==> src/rtl/serial_pkg.sv <==
// Types and constants shared by the serial transmitter and receiver.
package serial_pkg;

  typedef enum logic {
    IDLE  = 1'b0,
    SHIFT = 1'b1
  } state_e;

  localparam bit MSB_FIRST = 1'b0;
  localparam bit LSB_FIRST = 1'b1;

endpackage

==> src/rtl/bit_counter.sv <==
// Mod-N bit counter with enable, synchronous clear and terminal-count flag.
module bit_counter #(
  parameter int unsigned N = 4
) (
  input  logic                 clk,
  input  logic                 rst,
  input  logic                 en_i,
  input  logic                 clr_i,
  output logic [$clog2(N)-1:0] cnt_o,
  output logic                 tc_o
);

  localparam int unsigned CW = $clog2(N);

  logic [CW-1:0] cnt_q, cnt_d;

  assign tc_o  = (cnt_q == CW'(N - 1));
  assign cnt_o = cnt_q;

  // Clear wins over enable so a new frame always starts from bit 0.
  always_comb begin
    cnt_d = cnt_q;
    if (clr_i) begin
      cnt_d = '0;
    end else if (en_i) begin
      cnt_d = tc_o ? '0 : cnt_q + 1'b1;
    end
  end

  always_ff @(posedge clk or posedge rst) begin
    if (rst) begin
      cnt_q <= '0;
    end else begin
      cnt_q <= cnt_d;
    end
  end

endmodule

==> src/rtl/piso_tx.sv <==
// Parallel-in serial-out transmitter: valid/ready word in, one bit per enabled
// cycle out, back-to-back frames without an idle bit.
module piso_tx
  import serial_pkg::*;
#(
  parameter int unsigned WIDTH     = 4,
  parameter bit          LSB_FIRST = 1'b0
) (
  input  logic             clk,
  input  logic             rst,
  input  logic [WIDTH-1:0] pi,
  input  logic             pi_valid,
  output logic             pi_ready,
  input  logic             shift_en,
  output logic             sout,
  output logic             sout_valid,
  output logic             sout_last,
  output logic             busy
);

  localparam int unsigned CW = $clog2(WIDTH);

  state_e           state_q, state_d;
  logic [WIDTH-1:0] sr_q, sr_d;
  logic [CW-1:0]    cnt;
  logic             cnt_tc;
  logic             frame_end;
  logic             accept;

  assign frame_end = (state_q == SHIFT) && cnt_tc && shift_en;
  assign accept    = pi_valid && pi_ready;

  bit_counter #(.N(WIDTH)) u_bit_counter (
    .clk   (clk),
    .rst   (rst),
    .en_i  ((state_q == SHIFT) && shift_en),
    .clr_i (accept || frame_end),
    .cnt_o (cnt),
    .tc_o  (cnt_tc)
  );

  always_ff @(posedge clk or posedge rst) begin
    if (rst) begin
      state_q <= IDLE;
      sr_q    <= '0;
    end else begin
      state_q <= state_d;
      sr_q    <= sr_d;
    end
  end

  // The outgoing bit always sits at the sr_q edge that sout taps, so sout is a
  // flop output; clearing sr_q on the way to IDLE keeps the idle line at 0.
  always_comb begin
    state_d = state_q;
    sr_d    = sr_q;
    case (state_q)
      IDLE: begin
        if (accept) begin
          state_d = SHIFT;
          sr_d    = pi;
        end
      end
      SHIFT: begin
        if (shift_en) begin
          if (cnt_tc) begin
            if (pi_valid) begin
              sr_d = pi;
            end else begin
              state_d = IDLE;
              sr_d    = '0;
            end
          end else if (LSB_FIRST != MSB_FIRST) begin
            sr_d = sr_q >> 1;
          end else begin
            sr_d = sr_q << 1;
          end
        end
      end
      default: begin
        state_d = IDLE;
        sr_d    = '0;
      end
    endcase
  end

  always_comb begin
    pi_ready   = (state_q == IDLE) || frame_end;
    sout_valid = (state_q == SHIFT);
    busy       = (state_q == SHIFT);
    sout_last  = (state_q == SHIFT) && (cnt == CW'(WIDTH - 1));
    sout       = (LSB_FIRST != MSB_FIRST) ? sr_q[0] : sr_q[WIDTH-1];
  end

endmodule
==> config.mk <==
export PLATFORM = asap7
export DESIGN_NAME = piso_tx
export DESIGN_NICKNAME = d
export VERILOG_FILES = /design/src/rtl/serial_pkg.sv /design/src/rtl/bit_counter.sv /design/src/rtl/piso_tx.sv
export SDC_FILE = /design/constraint.sdc
export NUM_CORES = 1
export LEC_CHECK = 0
export BUFFER_PORTS_ARGS = -buffer_cell BUFx4_ASAP7_75t_R
export CORE_AREA = 0.8 0.8 4.9 5.1
export CORNER = TC
export CTS_BUF_LIST = BUFx4_ASAP7_75t_R
export DETAILED_ROUTE_END_ITERATION = 12
export DIE_AREA = 0 0 5.7 5.9
export PLACE_DENSITY = 0.82
export SLEW_MARGIN = 10
export SYNTH_ARGS = -nofsm -noshare
export SYNTH_HDL_FRONTEND = slang
export SYNTH_SLANG_ARGS = --single-unit
==> constraint.sdc <==
# times in ps, capacitances in fF
create_clock -name clk -period 330 [get_ports clk]
set_clock_uncertainty 5 [all_clocks]
set_input_delay 33 -clock clk [delete_from_list [all_inputs] [get_ports clk]]
set_output_delay 33 -clock clk [all_outputs]
set_load 1 [all_outputs]
==> impl_metrics.json <==
{
  "run_status": "finished clean",
  "comb_power_share_pct": 50.9,
  "multiInputGateArea_um2": 4.27,
  "start_kind": "register",
  "hold_violations": 0,
  "p_leak_nw": 6.98,
  "wl_um": 117,
  "p_switching_mw": 0.0553,
  "wl_m3_um": 59,
  "fin_crit_ps": 261,
  "fillers": 98,
  "hp-class": "input port to async pin",
  "first_pass_iters": 2,
  "ys_ff_latch": 7,
  "vias_per_cell": 5.25,
  "wl_m4_um": 7,
  "yosysWarnings": 1,
  "wirelength_m2_um": 43,
  "swShare_pct": 33.5,
  "dieHeight_um": 5.90,
  "grt_pass1_vias": 528,
  "rsz0062_at_grt": "no",
  "worstMarginPinSlew_ps": 87.3,
  "dpl_worst_slack_ps": 103,
  "gp_congestion": 0.488,
  "post-cts-setup-buffers": 0,
  "drv_cap": 0,
  "ctsHoldBuffers": 0,
  "synth_cell_types": 22,
  "cp_max_fo": 12,
  "fmax_ghz": 3.83,
  "post-route-period-util_pct": 79.2,
  "fp-row-count": 15,
  "nets": 81,
  "slew_viol_final": 0,
  "die_x_um": 5.70,
  "pin_count": 13,
  "drc_errors": 0,
  "clock_power_share_pct": 18.5,
  "area_growth_pct": 30.8,
  "floorplan.initialDensity_pct": 47.6,
  "die-area_um2": 33.6,
  "p_seq_share_pct": 30.6,
  "grt_pass1_wl_um": 208,
  "routedWlPerCell_um": 1.15,
  "overflow": 0,
  "worst_slack_ps": 68.7,
  "cts_tree": "done",
  "intPower_mw": 0.110,
  "io_buffers": 12,
  "area.sequential_um2": 2.65,
  "slew-limit-headroom_pct": 72.7,
  "htreeDepth": 1,
  "numClockSinks": 7,
  "vdd_drop_max_mv": 3.05,
  "syn_avg_cell_area_um2": 0.147,
  "critical_path_required_ps": 292,
  "setup_tns_ps": 0,
  "power.density_nw_per_um2": 16200,
  "drive_gt1_share_pct": 44.4,
  "seq_area_frac_synth_pct": 34.0,
  "root_buffer": "BUFx4",
  "clkTransAtPathRegs_ps": 13,
  "arrival_ps": 223,
  "antenna_cells": 0,
  "cts_resized": 0,
  "critPathCaptureType": "output port",
  "dr.first_iter.drc_count": 4,
  "grt_use_total_pct": 4.91,
  "cts_buffer_depth": 2,
  "antenna_left": 0,
  "synth.cell_area_um2": 7.82,
  "core_area_um2": 16.4,
  "cts-buffers-inserted": 3,
  "setup_viol": 0,
  "grt_max_degree": 13,
  "worstSetupPathType": "register to output port",
  "syn-instance-count": 53,
  "clkLatencyLatePin_ps": 46,
  "hpwl_um": 101,
  "route.vias.total": 535
}
[kinds of logic (layout without fill, tap and decap cells)]
kind of cell              after synthesis  count (layout)  share of synthesized area (%)
and+or+nand+nor                        11              11                           14.0
buffers and inverters                  13              26                           10.8
AOI/OAI and AO/OA                      20              20                           38.6
DFF                                     7               7                           34.0
other                                   1               7                          0.560
xor gates and xnor gates                1               1                           2.05
[registers in the layout, summed over array words and instances, names as in the netlist]
| signal | count |
|---|---|
| sr_q | 4 |
| u_bit_counter.cnt_o | 2 |
| busy | 1 |
[final timing paths]
kind | from | to | slack [ps] | depth (start not counted)
max | busy$_DFF_PP0_ | sout_valid | 69 | 3
min | rst | busy$_DFF_PP0_ | 0.4 | 2
max reg2reg | busy$_DFF_PP0_ | sr_q[3]$_DFFE_PP0P_ | 101 | 4
min reg2reg | sr_q[0]$_DFFE_PP0P_ | sr_q[0]$_DFFE_PP0P_ | 71 | 2
max in group asynchronous | rst | sr_q[0]$_DFFE_PP0P_ | 306 | 2
min in group clk | pi[0] | sr_q[0]$_DFFE_PP0P_ | 9 | 2
[Yosys cell counts]
cell / n / area [um2]
AND2x2: 4 / 0.350
AND2x4: 1 / 0.146
AND3x1: 1 / 0.0875
AO211x2: 3 / 0.700
AO21x1: 5 / 0.437
AO31x2: 1 / 0.233
AO32x1: 4 / 0.467
AOI211x1: 1 / 0.175
AOI21x1: 1 / 0.117
BUFx2: 1 / 0.0729
BUFx3: 1 / 0.0875
BUFx6f: 2 / 0.292
DFFASRHQNx1: 7 / 2.65
INVx1: 9 / 0.394
NAND2x1: 2 / 0.175
NOR2x1: 1 / 0.0875
NOR3x1: 1 / 0.160
OA211x2: 2 / 0.233
OA31x2: 3 / 0.656
OR3x1: 1 / 0.0875
TIEHIx1: 1 / 0.0437
XNOR2x2: 1 / 0.160
[cells in the final DEF (no fill, tap or decap)]
master / count
OR3x1: 1
AND2x4: 1
NOR2x1: 1
DFFASRHQNx1: 7
NAND2x1: 2
AO31x2: 1
BUFx3: 1
AND3x1: 1
AOI21x1: 1
AO211x2: 3
INVx1: 9
OA211x2: 2
TIEHIx1: 7
XNOR2x2: 1
OA31x2: 3
BUFx4: 16
AOI211x1: 1
AO32x1: 4
AND2x2: 4
AO21x1: 5
NOR3x1: 1
[stage by stage]
stage                     power [mW]  util (%)  hold slack, ps  instances  cell area [um2]
final                          0.165      62.3           0.422        102             10.2
after global routing           0.172      62.3            1.37        102             10.2
after CTS                      0.166      62.3            1.11        102             10.2
after detailed placement       0.136      59.8            50.1         98             9.81
after global placement         0.134      59.8            49.7         98             9.81
after floorplan                0.119         -            21.6         59             8.08
[worst max-delay path, cell delays in order, from the launching register on]
cell         delay [ps]
DFFASRHQNx1          55
BUFx3                30
INVx1                47
BUFx4                44
[power by group through the flow]
stage               clock, mW  combinational (mW)  sequential [mW]
finish                 0.0306              0.0840           0.0505
global route           0.0324              0.0886           0.0514
CTS                    0.0308              0.0845           0.0506
detailed placement          0              0.0843           0.0512
global placement            0              0.0832           0.0511
floorplan                   0              0.0689           0.0502
[metal layers]
metal | up-vias | GRT usage, % | share of wire (%)
M5 | 0 | 3.81 | 5.1
M3 | 24 | 9.66 | 50
M6 | 0 | 0 | 0
M1 | 216 | - | -
M4 | 10 | 0.985 | 6.0
M2 | 285 | 9.73 | 37
M7 | - | 0 | 0
[area by class of cell]
| type | instances | area share [%] |
|---|---|---|
| multi-input combinational | 32 | 41.8 |
| inverter | 9 | 3.85 |
| sequential | 7 | 26.0 |
| timing repair buffer | 13 | 12.8 |
| tie | 7 | 3.00 |
| clock buffer | 4 | 3.99 |
| tap | 30 | 8.56 |
Power figures use the tool's default switching activity.
